<file path="src/rtl/pipe_stage_buf_pkg.sv">
// Shared types for the pipeline stage buffer: occupancy update classification.
// Combinational helpers only; no state.
package pipe_stage_buf_pkg;

    typedef enum logic [1:0] {
        OP_HOLD = 2'b00,
        OP_PUSH = 2'b01,
        OP_POP  = 2'b10,
        OP_BOTH = 2'b11
    } occ_op_e;

    function automatic occ_op_e occ_op(input logic push, input logic pop);
        return occ_op_e'({pop, push});
    endfunction

endpackage

</file>
<file path="src/rtl/pipe_buf_mem.sv">
// DEPTH x WIDTH register array: one write port, one asynchronous read port.
// Write lands on the rising edge; synchronous clear has priority over the write.
module pipe_buf_mem #(
    parameter int unsigned WIDTH = 32,
    parameter int unsigned DEPTH = 2,
    parameter int unsigned PW    = $clog2(DEPTH)
) (
    input  logic             clk_i,
    input  logic             clr_i,
    input  logic             wr_en_i,
    input  logic [PW-1:0]    wr_addr_i,
    input  logic [WIDTH-1:0] wr_data_i,
    input  logic [PW-1:0]    rd_addr_i,
    output logic [WIDTH-1:0] rd_data_o
);

    logic [WIDTH-1:0] mem_q [DEPTH];

    always_ff @(posedge clk_i) begin
        if (clr_i) begin
            for (int i = 0; i < int'(DEPTH); i++) begin
                mem_q[i] <= '0;
            end
        end else if (wr_en_i) begin
            mem_q[wr_addr_i] <= wr_data_i;
        end
    end

    assign rd_data_o = mem_q[rd_addr_i];

endmodule

</file>
<file path="src/rtl/pipe_stage_buf.sv">
// Elastic pipeline stage: entry pushed at edge N is visible on out_data from edge N.
// in_ready depends only on registered occupancy, so out_ready never reaches it combinationally.
module pipe_stage_buf
    import pipe_stage_buf_pkg::*;
#(
    parameter int unsigned WIDTH             = 32,
    parameter int unsigned DEPTH             = 2,
    parameter bit          FLUSH_CLEARS_DATA = 1'b1
) (
    input  logic                     CLK,
    input  logic                     RST,
    input  logic                     flush,
    input  logic                     in_valid,
    output logic                     in_ready,
    input  logic [WIDTH-1:0]         in_data,
    output logic                     out_valid,
    input  logic                     out_ready,
    output logic [WIDTH-1:0]         out_data,
    output logic [$clog2(DEPTH):0]   count
);

    localparam int unsigned PW = $clog2(DEPTH);
    localparam int unsigned CW = PW + 1;

    logic [PW-1:0]    rd_ptr_q, wr_ptr_q;
    logic [CW-1:0]    count_q, count_d;
    logic             squash, push, pop, mem_clr;
    logic [WIDTH-1:0] rd_data;

    assign squash    = RST || flush;
    assign in_ready  = (count_q < CW'(DEPTH));
    assign out_valid = (count_q != '0);
    assign push      = in_valid && in_ready && !squash;
    assign pop       = out_valid && out_ready && !squash;
    assign mem_clr   = squash && FLUSH_CLEARS_DATA;

    always_comb begin
        count_d = count_q;
        unique case (occ_op(push, pop))
            OP_PUSH: count_d = count_q + CW'(1);
            OP_POP:  count_d = count_q - CW'(1);
            default: count_d = count_q;
        endcase
    end

    // Pointers are power-of-two wide, so plain increment wraps modulo DEPTH.
    always_ff @(posedge CLK) begin
        if (squash) begin
            rd_ptr_q <= '0;
            wr_ptr_q <= '0;
            count_q  <= '0;
        end else begin
            if (push) wr_ptr_q <= wr_ptr_q + PW'(1);
            if (pop)  rd_ptr_q <= rd_ptr_q + PW'(1);
            count_q <= count_d;
        end
    end

    pipe_buf_mem #(
        .WIDTH (WIDTH),
        .DEPTH (DEPTH),
        .PW    (PW)
    ) u_mem (
        .clk_i     (CLK),
        .clr_i     (mem_clr),
        .wr_en_i   (push),
        .wr_addr_i (wr_ptr_q),
        .wr_data_i (in_data),
        .rd_addr_i (rd_ptr_q),
        .rd_data_o (rd_data)
    );

    assign out_data = out_valid ? rd_data : '0;
    assign count    = count_q;

endmodule

</file>
<file path="config.mk">
export PLATFORM = ihp-sg13g2
export DESIGN_NAME = pipe_stage_buf
export DESIGN_NICKNAME = d
export VERILOG_FILES = /design/src/rtl/pipe_stage_buf_pkg.sv /design/src/rtl/pipe_buf_mem.sv /design/src/rtl/pipe_stage_buf.sv
export SDC_FILE = /design/constraint.sdc
export NUM_CORES = 1
export LEC_CHECK = 0
export ABC_AREA = 0
export BUFFER_PORTS_ARGS = -buffer_cell sg13g2_buf_2
export CAP_MARGIN = 40
export CORE_AREA = 30 30 173 176
export CTS_BUF_LIST = sg13g2_buf_4 sg13g2_buf_8
export DETAILED_ROUTE_END_ITERATION = 12
export DIE_AREA = 0 0 203 206
export GPL_TIMING_DRIVEN = 0
export PLACE_DENSITY = 0.54
export SETUP_SLACK_MARGIN = 0.05
export SLEW_MARGIN = 20
export SYNTH_ARGS = -nofsm -noshare
export SYNTH_HDL_FRONTEND = slang
export SYNTH_HIERARCHICAL = 1
export SYNTH_SLANG_ARGS = --single-unit
</file>
<file path="constraint.sdc">
create_clock -name CLK -period 2.35 [get_ports CLK]
set_clock_uncertainty 0.1 [all_clocks]
set_input_delay 0.235 -clock CLK [delete_from_list [all_inputs] [get_ports CLK]]
set_output_delay 0.235 -clock CLK [all_outputs]
set_load 0.01 [all_outputs]
</file>
==> flow_metrics.py, run 1 <==
metrics = {
    "grt": {
        "grt-ovfl-total": 0,
        "grt_max_degree": 17,
        "grt_pass1_wl_um": 22000,
        "grt_pass1_vias": 3001,
        "grtUsageTotal_pct": 4.85,
        "antenna_found_initial": 0,
    },
    "timing": {
        "fin_hold_ws_ns": 0.129,
        "final_max_slew_viol_count": 0,
        "max_slew_margin_pct": 88.5,
        "period_minus_slack_ns": 1.66,
        "rsz0062_at_grt": "no",
        "fmax_ghz": 0.603,
        "tns_ns": 0,
        "hold_viol": 0,
        "min_period_over_period_pct": 70.6,
        "final-setup-viol-count": 0,
        "tightest_slew_ns": 0.289,
        "drv_fanout": 1,
    },
    "floorplan": {
        "taps": 0,
        "initial_utilization_pct": 34.3,
        "die_w_um": 203,
        "dieArea_mm2": 0.0418,
        "coreArea_mm2": 0.0205,
        "die_h_um": 206,
        "fp-row-count": 38,
        "top_level_ports": 73,
    },
    "worst_setup_path": {
        "slowest_delay_ns": 0.25,
        "r2r_slack_ns": 0.82,
        "cp_data_required_time_ns": 2.02,
        "crit_top_cell": "buf_2",
        "critPathCaptureType": "output pin",
        "worst-path-max-fanout": 8,
        "arrival_ns": 1.32,
        "crit_family": "buffers and inverters",
        "crit_buf_inv": 4,
        "critical_path_class": "reg2out",
        "cp-start-kind": "register",
        "critical-path-slowest-cell": "buf_1",
        "path_cells": "buf_2, buf_4, buf_1, mux2_1, nor2b_1, buf_2",
    },
    "final_layout": {
        "final_layout_size_suffix_gt1_share_pct": 22.8,
        "final_common_cell": "nor2b_1",
        "multiInputGateArea_mm2": 0.00311,
        "area_delta_synth_final_pct": 25.1,
        "layout_common_cells": "nor2b_1 (129), mux2_1 (95), buf_2 (78), dfrbpq_1 (68), tiehi (68)",
        "nFillCells": 1264,
        "nets": 557,
        "final_area_mm2": 0.00877,
        "regArea_mm2": 0.00333,
        "antenna_cells": 0,
    },
    "clocking": {
        "cts_buffers": 17,
        "path_clk_slew_ns": 0.03,
        "hold_buffers": 0,
        "clk_latency_ns": 0.22,
        "cts_setup_buffers": 0,
        "clockRootBuffer": "buf_8",
        "cts.sinks": 68,
        "cts_tree": "done",
        "cts_resized": 0,
        "htree_num_levels": 4,
        "clock_path_buffers": 2,
    },
    "route": {
        "drcViolationCount": 0,
        "wirelength_um": 14900,
        "vias": 2648,
        "drtAntennaViolNets": 0,
        "drt-metal2-wl_um": 8030,
        "vias_per_cell": 5.00,
        "wl_metal4_um": 0,
        "dr.pass1.iters": 4,
        "drt_iter0_markers": 80,
        "wl_per_cell_um": 28.1,
        "wl_metal3_um": 6850,
    },
    "placement": {
        "portBuffers": 72,
        "post-dp-hpwl_um": 11600,
        "placed_area_mm2": 0.00831,
        "gp_congestion": 0.504,
    },
    "synthesis": {
        "synthCells": 341,
        "syn_area_mm2": 0.00701,
        "yosysUniqueCellTypes": 21,
        "ys_seq_elements": 68,
        "yosysWarnings": 4,
        "avgSynthCellArea_um2": 20.6,
        "synth_flop_cell": "dfrbpq_1",
        "synth_seq_area_share_pct": 47.5,
    },
    "run": {
        "drv_cap": 0,
    },
    "power_and_ir_drop": {
        "p_comb_share_pct": 6.2,
        "power_density_mw_per_mm2": 301,
        "ir_drop_uv": 4490,
        "leakage_nw": 781,
        "netSwitchingFraction_pct": 16.2,
        "clkPwrFrac_pct": 33.7,
        "power_switching_w": 0.000426,
        "seqPwrFrac_pct": 60.1,
        "p_int_w": 0.00221,
    },
    "run_status": {
        "outcome": "finished with violations",
        "violations": "max-fanout violations",
    },
    "hold_path": {
        "holdCritPathClass": "in2reg",
    },
}
## sequential cells by signal, indices dropped and copies added (netlist names)
signal	cells
count	2
rd_ptr_q	1
u_mem/mem_q	64
wr_ptr_q	1
## final cells by class
cell class                 instances  share of cell area, %
multi-input combinational        243                   35.4
clock inverter                    12                  0.745
buffer                            26                   6.25
sequential                        68                   38.0
tie                               68                   5.63
inverter                           2                  0.124
timing repair buffer              94                   9.27
clock buffer                      17                   4.57
## through the flow
stage               setup WS, ns  util, %  total power (W)  cells
finish                     0.692     42.8          0.00264    530
global route               0.543     42.8          0.00272    530
CTS                        0.609     42.8          0.00266    530
detailed placement         0.591     40.6          0.00177    501
global placement           0.952     39.8          0.00176    479
floorplan                   1.12        -          0.00171    407
## worst reg2reg max path, delay by kind of cell (launching register included)
kind	cells	stage delay (ns)
buffers and inverters	3	0.44
DFF	1	0.23
muxes	1	0.22
and+or+nand+nor	3	0.42
## power groups by stage
stage	Sequential [W]	Combinational, W	Clock [W]
3_5_place_dp	0.00160	0.000167	0
5_1_grt	0.00158	0.000180	0.000958
3_3_place_gp	0.00160	0.000158	0
2_1_floorplan	0.00160	0.000111	0
6_report	0.00158	0.000165	0.000889
4_1_cts	0.00158	0.000167	0.000910
## cells in the mapped netlist, types with 3 or more instances
| cell | count | area, um^2 |
|---|---|---|
| dfrbpq_1 | 68 | 3330 |
| buf_2 | 6 | 54.4 |
| buf_16 | 3 | 136 |
| nor2b_1 | 129 | 1170 |
| nor2_1 | 4 | 29.0 |
| mux2_1 | 95 | 1720 |
| buf_8 | 13 | 307 |
| buf_4 | 3 | 43.5 |
## worst paths after layout
| kind | start | to | cells past startpoint |
|---|---|---|---|
| worst max-delay path | rd_ptr_q | out_data[2] | 6 |
| worst min-delay path | in_valid | count[1] | 3 |
| worst max register to register | count[1] | u_mem/mem_q[0][9] | 7 |
| worst min register to register | rd_ptr_q | rd_ptr_q | 2 |
## per-layer routing
layer,up-vias,global-route usage [%],share of wire [%]
Metal1,1477,-,-
Metal2,1171,11.6,54
Metal3,0,8.14,46
Metal4,0,0,0
Metal5,-,0,0
## kinds of logic after synthesis
logic type | count (synthesis) | synth area share (%)
buffers and inverters | 28 | 7.97
multiplexers | 97 | 25.1
XOR/XNOR | 2 | 0.414
AND/OR/NAND/NOR | 140 | 18.2
flip-flops | 68 | 47.5
AO/OA/AOI/OAI | 4 | 0.620
other | 2 | 0.207
No activity file was read; power rests on OpenSTA's default activity.
==> inputs of run 2 (changes only) <==
--- a/config.mk
+++ b/config.mk
@@ -5,13 +5,13 @@
 export SDC_FILE = /design/constraint.sdc
 export NUM_CORES = 1
 export LEC_CHECK = 0
-export ABC_AREA = 0
+export ABC_AREA = 1
 export BUFFER_PORTS_ARGS = -buffer_cell sg13g2_buf_2
 export CAP_MARGIN = 40
-export CORE_AREA = 30 30 173 176
+export CORE_AREA = 30 30 170 173
 export CTS_BUF_LIST = sg13g2_buf_4 sg13g2_buf_8
 export DETAILED_ROUTE_END_ITERATION = 12
-export DIE_AREA = 0 0 203 206
+export DIE_AREA = 0 0 200 203
 export GPL_TIMING_DRIVEN = 0
 export PLACE_DENSITY = 0.54
 export SETUP_SLACK_MARGIN = 0.05
==> constraint.sdc (replaced) <==
create_clock -name CLK -period 1.6 [get_ports CLK]
set_clock_uncertainty 0.1 [all_clocks]
set_input_delay 0.16 -clock CLK [delete_from_list [all_inputs] [get_ports CLK]]
set_output_delay 0.16 -clock CLK [all_outputs]
set_load 0.01 [all_outputs]
==> run 2 against run 1 <==
Effect of this change: the run still ends with max-fanout violations unresolved; power rose by 45%; hold slack got worse by 0.12 ns; clock power grew 47%; cell area decreased by 2.1%; clock-buffer cell count did not move; register-to-register slack worse by 0.64 ns; sequential cell count stayed put; critical endpoint is now out_data[11]; largest power group unchanged.
==> flow_metrics.py, run 2 <==
metrics = {
    "synthesis": {
        "yosysWarnings": 4,
        "ys_seq_elements": 68,
        "synth_seq_area_share_pct": 49.7,
        "syn_area_mm2": 0.00670,
        "synth_flop_cell": "dfrbpq_1",
        "synth.most_common_cell": "nand2_2",
        "synthCells": 383,
        "yosys.area.top_type": "dfrbpq_1",
        "yosysUniqueCellTypes": 22,
        "synthTopCellsByArea": "dfrbpq_1 (50%), nand2_2 (15%), nand3_1 (8.9%), mux2_1 (8.7%), nand2_1 (4.9%)",
        "yosys.area.top_type_share_pct": 49.7,
        "avgSynthCellArea_um2": 17.5,
        "synth_common_cells": "nand2_2 (90), dfrbpq_1 (68), nand3_1 (66)",
    },
    "timing": {
        "rsz0062_at_grt": "no",
        "tightest_slew_ns": 0.294,
        "final-setup-viol-count": 0,
        "drv_fanout": 1,
        "max_slew_margin_pct": 88.3,
        "period_minus_slack_ns": 1.42,
        "hold_viol": 0,
        "final_max_slew_viol_count": 0,
        "min_period_over_period_pct": 89.0,
        "setup_slack_ns": 0.177,
        "tns_ns": 0,
        "fmax_ghz": 0.703,
    },
    "route": {
        "dr.pass1.iters": 4,
        "vias_per_cell": 5.01,
        "drt-metal2-wl_um": 8390,
        "drt_iter0_markers": 83,
        "wl_metal3_um": 6640,
        "drtAntennaViolNets": 0,
        "vias": 2907,
        "wirelength_um": 15100,
        "drcViolationCount": 0,
        "wl_metal4_um": 81,
        "wl_per_cell_um": 26.1,
    },
    "grt": {
        "grt_pass1_wl_um": 22600,
        "grt_max_degree": 17,
        "antenna_found_initial": 0,
        "grt_pass1_vias": 3164,
        "grt-ovfl-total": 0,
        "grtUsageTotal_pct": 5.11,
    },
    "worst_setup_path": {
        "arrival_ns": 1.16,
        "cp_data_required_time_ns": 1.34,
        "worst-path-max-fanout": 8,
        "critPathCaptureType": "output pin",
        "cp-start-kind": "register",
        "critical_path_class": "reg2out",
    },
    "clocking": {
        "clockRootBuffer": "buf_8",
        "path_clk_slew_ns": 0.03,
        "htree_num_levels": 4,
        "clock_path_buffers": 2,
        "cts.sinks": 68,
        "cts_buffers": 17,
        "clk_latency_ns": 0.22,
        "cts_tree": "done",
    },
    "hold_path": {
        "holdCritPathClass": "in2reg",
    },
    "power_and_ir_drop": {
        "ir_drop_uv": 4610,
        "leakage_nw": 726,
        "power_density_mw_per_mm2": 446,
    },
    "final_layout": {
        "final_layout_size_suffix_gt1_share_pct": 37.4,
        "largest_reg_flops": 64,
        "area_delta_synth_final_pct": 28.2,
        "antenna_cells": 0,
        "final_common_cell": "nand2_2",
        "utilization_pct": 44.0,
        "layout_common_cells": "nand2_2 (90), buf_2 (89), dfrbpq_1 (68), tiehi (68), nand3_1 (66)",
        "nets": 607,
        "largest-register": "u_mem/mem_q",
    },
    "floorplan": {
        "die_w_um": 200,
        "dieArea_mm2": 0.0406,
        "fp-row-count": 37,
        "taps": 0,
        "initial_utilization_pct": 34.3,
        "coreArea_mm2": 0.0195,
        "die_h_um": 203,
        "top_level_ports": 73,
    },
    "placement": {
        "dp_worst_setup_slack_ns": -0.173,
        "portBuffers": 72,
        "post-dp-hpwl_um": 12100,
        "gp_congestion": 0.515,
    },
    "run_status": {
        "violations": "max-fanout violations",
        "outcome": "finished with violations",
    },
    "run": {
        "drv_cap": 0,
    },
}
## run 2: cell families after synthesis
kind of cell,share of synthesized area (%)
multiplexers,8.66
AO/OA/AOI/OAI,1.19
flip-flops,49.7
other,0.217
buffers and inverters,6.25
AND/OR/NAND/NOR,34.0
## run 2: where the power goes
part	switching [W]	internal [W]	total [W]
Clock	0.000510	0.000795	0.00131
Sequential	0.00000692	0.00232	0.00233
Combinational	0.000116	0.0000805	0.000196
## run 2: repair_timing
item,4_1_cts,5_1_grt
endpoints found under the hold margin,1,2
hold buffers,1,2
endpoints found under the setup margin,64,67
pin swaps,0,2
gates resized for setup,8,8
cloned,0,0
setup buffers,0,2
## run 2: layout make-up
| cell class | instances | area [um^2] |
|---|---|---|
| Multi-Input combinational cell | 280 | 2940 |
| Clock buffer | 17 | 401 |
| Tie cell | 68 | 494 |
| Fill cell | 1233 | 10900 |
| Timing Repair Buffer | 102 | 942 |
| Buffer | 27 | 372 |
| Sequential cell | 68 | 3330 |
| Inverter | 6 | 47.2 |
| Clock inverter | 12 | 65.3 |
## run 2: stage by stage
step / instance area (um^2) / hold WS [ns] / std cells / total power [W]
after floorplan: 7180 / 0.145 / 449 / 0.00246
after global placement: 7830 / 0.175 / 521 / 0.00253
after detailed placement: 8020 / 0.179 / 546 / 0.00254
after CTS: 8510 / 0.000522 / 576 / 0.00386
after global routing: 8590 / 0.000611 / 580 / 0.00395
final: 8590 / 0.0138 / 580 / 0.00383
## run 2: per-layer routing
metal,GRT usage (%),share of wire (%)
Metal4,0,0.54
Metal5,0,0.17
Metal3,8.33,44
Metal2,12.5,55
## run 2: final timing paths
| check | startpoint | cells after the start | to | slack, ns |
|---|---|---|---|---|
| min reg2reg | rd_ptr_q | 1 | rd_ptr_q | 0.18 |
| max reg2reg | count[1] | 9 | u_mem/mem_q[0][22] | 0.18 |
| min | in_data[9] | 3 | u_mem/mem_q[1][9] | 0.01 |
| max | rd_ptr_q | 6 | out_data[11] | 0.18 |
## run 2: critical path, stage by stage (launching register included)
cell      delay (ns)
dfrbpq_1        0.19
buf_2           0.13
buf_2           0.12
buf_4           0.14
mux2_1          0.17
nor2b_1         0.08
buf_2           0.10
==> inputs of run 3 (changes only) <==
--- a/config.mk
+++ b/config.mk
@@ -6,7 +6,7 @@
 export NUM_CORES = 1
 export LEC_CHECK = 0
 export ABC_AREA = 1
-export BUFFER_PORTS_ARGS = -buffer_cell sg13g2_buf_2
+export BUFFER_PORTS_ARGS = -buffer_cell sg13g2_buf_4
 export CAP_MARGIN = 40
 export CORE_AREA = 30 30 170 173
 export CTS_BUF_LIST = sg13g2_buf_4 sg13g2_buf_8
==> run 3 against run 2 <==
Effect of this change: the run still ends with max-fanout violations unresolved; clock-buffer cell count unchanged; setup slack got worse by 0.014 ns; via count rose by 0.83%; routed wire length rose by 1.0%; sequential share of layout area decreased by 3.0 points; clock power is essentially flat; sequential power about the same; critical endpoint is now out_data[8].
==> flow_metrics.py, run 3 (synthesis results as in run 2) <==
metrics = {
    "worst_setup_path": {
        "critical_path_class": "reg2out",
        "r2r-start": "count[1]",
        "critical-path-slowest-cell": "dfrbpq_1",
        "cp_data_required_time_ns": 1.34,
        "worst-path-max-fanout": 8,
        "slowest_delay_ns": 0.20,
        "r2r_cells": 11,
        "arrival_ns": 1.18,
        "path_cells": "buf_4, buf_2, buf_4, mux2_1, nor2b_1, buf_4",
        "cp-start-kind": "register",
        "critPathCaptureType": "output pin",
        "crit_top_cell": "buf_4",
        "critPathLaunch": "rd_ptr_q",
    },
    "timing": {
        "drv_fanout": 1,
        "hold_viol": 0,
        "period_minus_slack_ns": 1.44,
        "final_max_slew_viol_count": 0,
        "max_slew_margin_pct": 91.9,
        "fmax_ghz": 0.696,
        "rsz0062_at_grt": "no",
        "tightest_slew_ns": 0.203,
        "fin_hold_ws_ns": 0.0174,
        "min_period_over_period_pct": 89.8,
        "final-setup-viol-count": 0,
    },
    "placement": {
        "post-dp-hpwl_um": 12100,
        "portBuffers": 72,
        "gp_congestion": 0.515,
        "dp.cells": 546,
    },
    "grt": {
        "grt-ovfl-total": 0,
        "grt_max_degree": 17,
        "antenna_found_initial": 0,
        "grtUsageTotal_pct": 5.18,
        "grt_pass1_wl_um": 23300,
        "grt_pass1_vias": 3262,
    },
    "route": {
        "vias_per_cell": 4.90,
        "wl_metal3_um": 6680,
        "wl_per_cell_um": 25.6,
        "vias": 2931,
        "drt_iter0_markers": 93,
        "drtAntennaViolNets": 0,
        "wl_metal4_um": 178,
        "drcViolationCount": 0,
        "drt-metal2-wl_um": 8430,
        "dr.pass1.iters": 4,
        "wirelength_um": 15300,
    },
    "floorplan": {
        "die_w_um": 200,
        "taps": 0,
        "initial_utilization_pct": 34.3,
        "die_h_um": 203,
        "fp-row-count": 37,
        "top_level_ports": 73,
        "dieArea_mm2": 0.0406,
        "coreArea_mm2": 0.0195,
    },
    "final_layout": {
        "largest-register": "u_mem/mem_q",
        "nets": 625,
        "layout_common_cells": "nand2_2 (90), buf_4 (77), dfrbpq_1 (68), tiehi (68), nand3_1 (66)",
        "antenna_cells": 0,
        "final_layout_size_suffix_gt1_share_pct": 37.5,
        "nFillCells": 1195,
        "final_common_cell": "nand2_2",
        "largest_reg_flops": 64,
        "layout.cells.non_filler": 598,
        "area_delta_synth_final_pct": 38.7,
    },
    "run_status": {
        "outcome": "finished with violations",
        "violations": "max-fanout violations",
    },
    "clocking": {
        "clockRootBuffer": "buf_8",
        "clock_path_buffers": 2,
        "path_clk_slew_ns": 0.03,
        "cts.sinks": 68,
        "clk_latency_ns": 0.22,
        "htree_num_levels": 4,
        "cts_buffers": 17,
        "cts_tree": "done",
    },
    "power_and_ir_drop": {
        "ir_drop_uv": 12600,
        "power_w": 0.00387,
        "leakage_nw": 698,
        "power_density_mw_per_mm2": 417,
    },
    "hold_path": {
        "min_from": "in_data[24]",
        "worstHoldPathCells": 3,
        "holdCritPathClass": "in2reg",
    },
    "run": {
        "drv_cap": 0,
    },
}
[run 3: worst max-delay path, delay by kind of cell, from the launching register on]
kind / cells / cell delay [ns]
buffers and inverters: 4 / 0.49
muxes: 1 / 0.11
DFF: 1 / 0.20
and+or+nand+nor: 1 / 0.14
[run 3: final timing paths]
path	end	slack [ns]
setup / recovery	out_data[8]	0.16
hold / removal	u_mem/mem_q[0][24]	0.02
setup reg to reg	u_mem/mem_q[0][28]	0.21
hold reg to reg	u_mem/mem_q[1][11]	0.18
[run 3: area by class of cell]
| class | count | area [um^2] | share of cell area [%] |
|---|---|---|---|
| Clock inverter | 12 | 65.3 | 0.702 |
| Sequential cell | 68 | 3330 | 35.8 |
| Timing Repair Buffer | 120 | 1640 | 17.7 |
| Clock buffer | 17 | 401 | 4.31 |
| Tie cell | 68 | 494 | 5.31 |
| Multi-Input combinational cell | 280 | 2940 | 31.6 |
| Buffer | 27 | 377 | 4.06 |
| Inverter | 6 | 47.2 | 0.507 |
[run 3: metal layers]
layer	part of all wire (%)	GRT usage, %	vias up
Metal5	0	0	-
Metal4	1.2	0	0
Metal3	44	8.47	17
Metal2	55	12.6	1257
Metal1	-	-	1657
[run 3: repair_timing]
| action | CTS | global route |
|---|---|---|
| hold buffers | 13 | 9 |
| setup endpoints to repair | 64 | 66 |
| endpoints found under the hold margin | 16 | 13 |
| pin swaps | 1 | 0 |
| resized for setup | 5 | 18 |
| setup buffers | 1 | 0 |
[run 3: through the flow]
stage               area [um^2]  utilization [%]  worst slack, ns  setup TNS (ns)
detailed placement         8410             43.0           -0.178           -5.81
finish                     9300             47.6            0.163               0
global route               9300             47.6           0.0598               0
CTS                        9110             46.6           0.0556               0
global placement           8230             42.1            0.196               0
floorplan                  7180                -            0.458               0
[run 3: where the power goes]
part	total, W	internal (W)	switching [W]
combinational	0.000247	0.000126	0.000120
sequential	0.00233	0.00232	0.00000704
clock	0.00130	0.000794	0.000506
total	0.00387	0.00324	0.000633
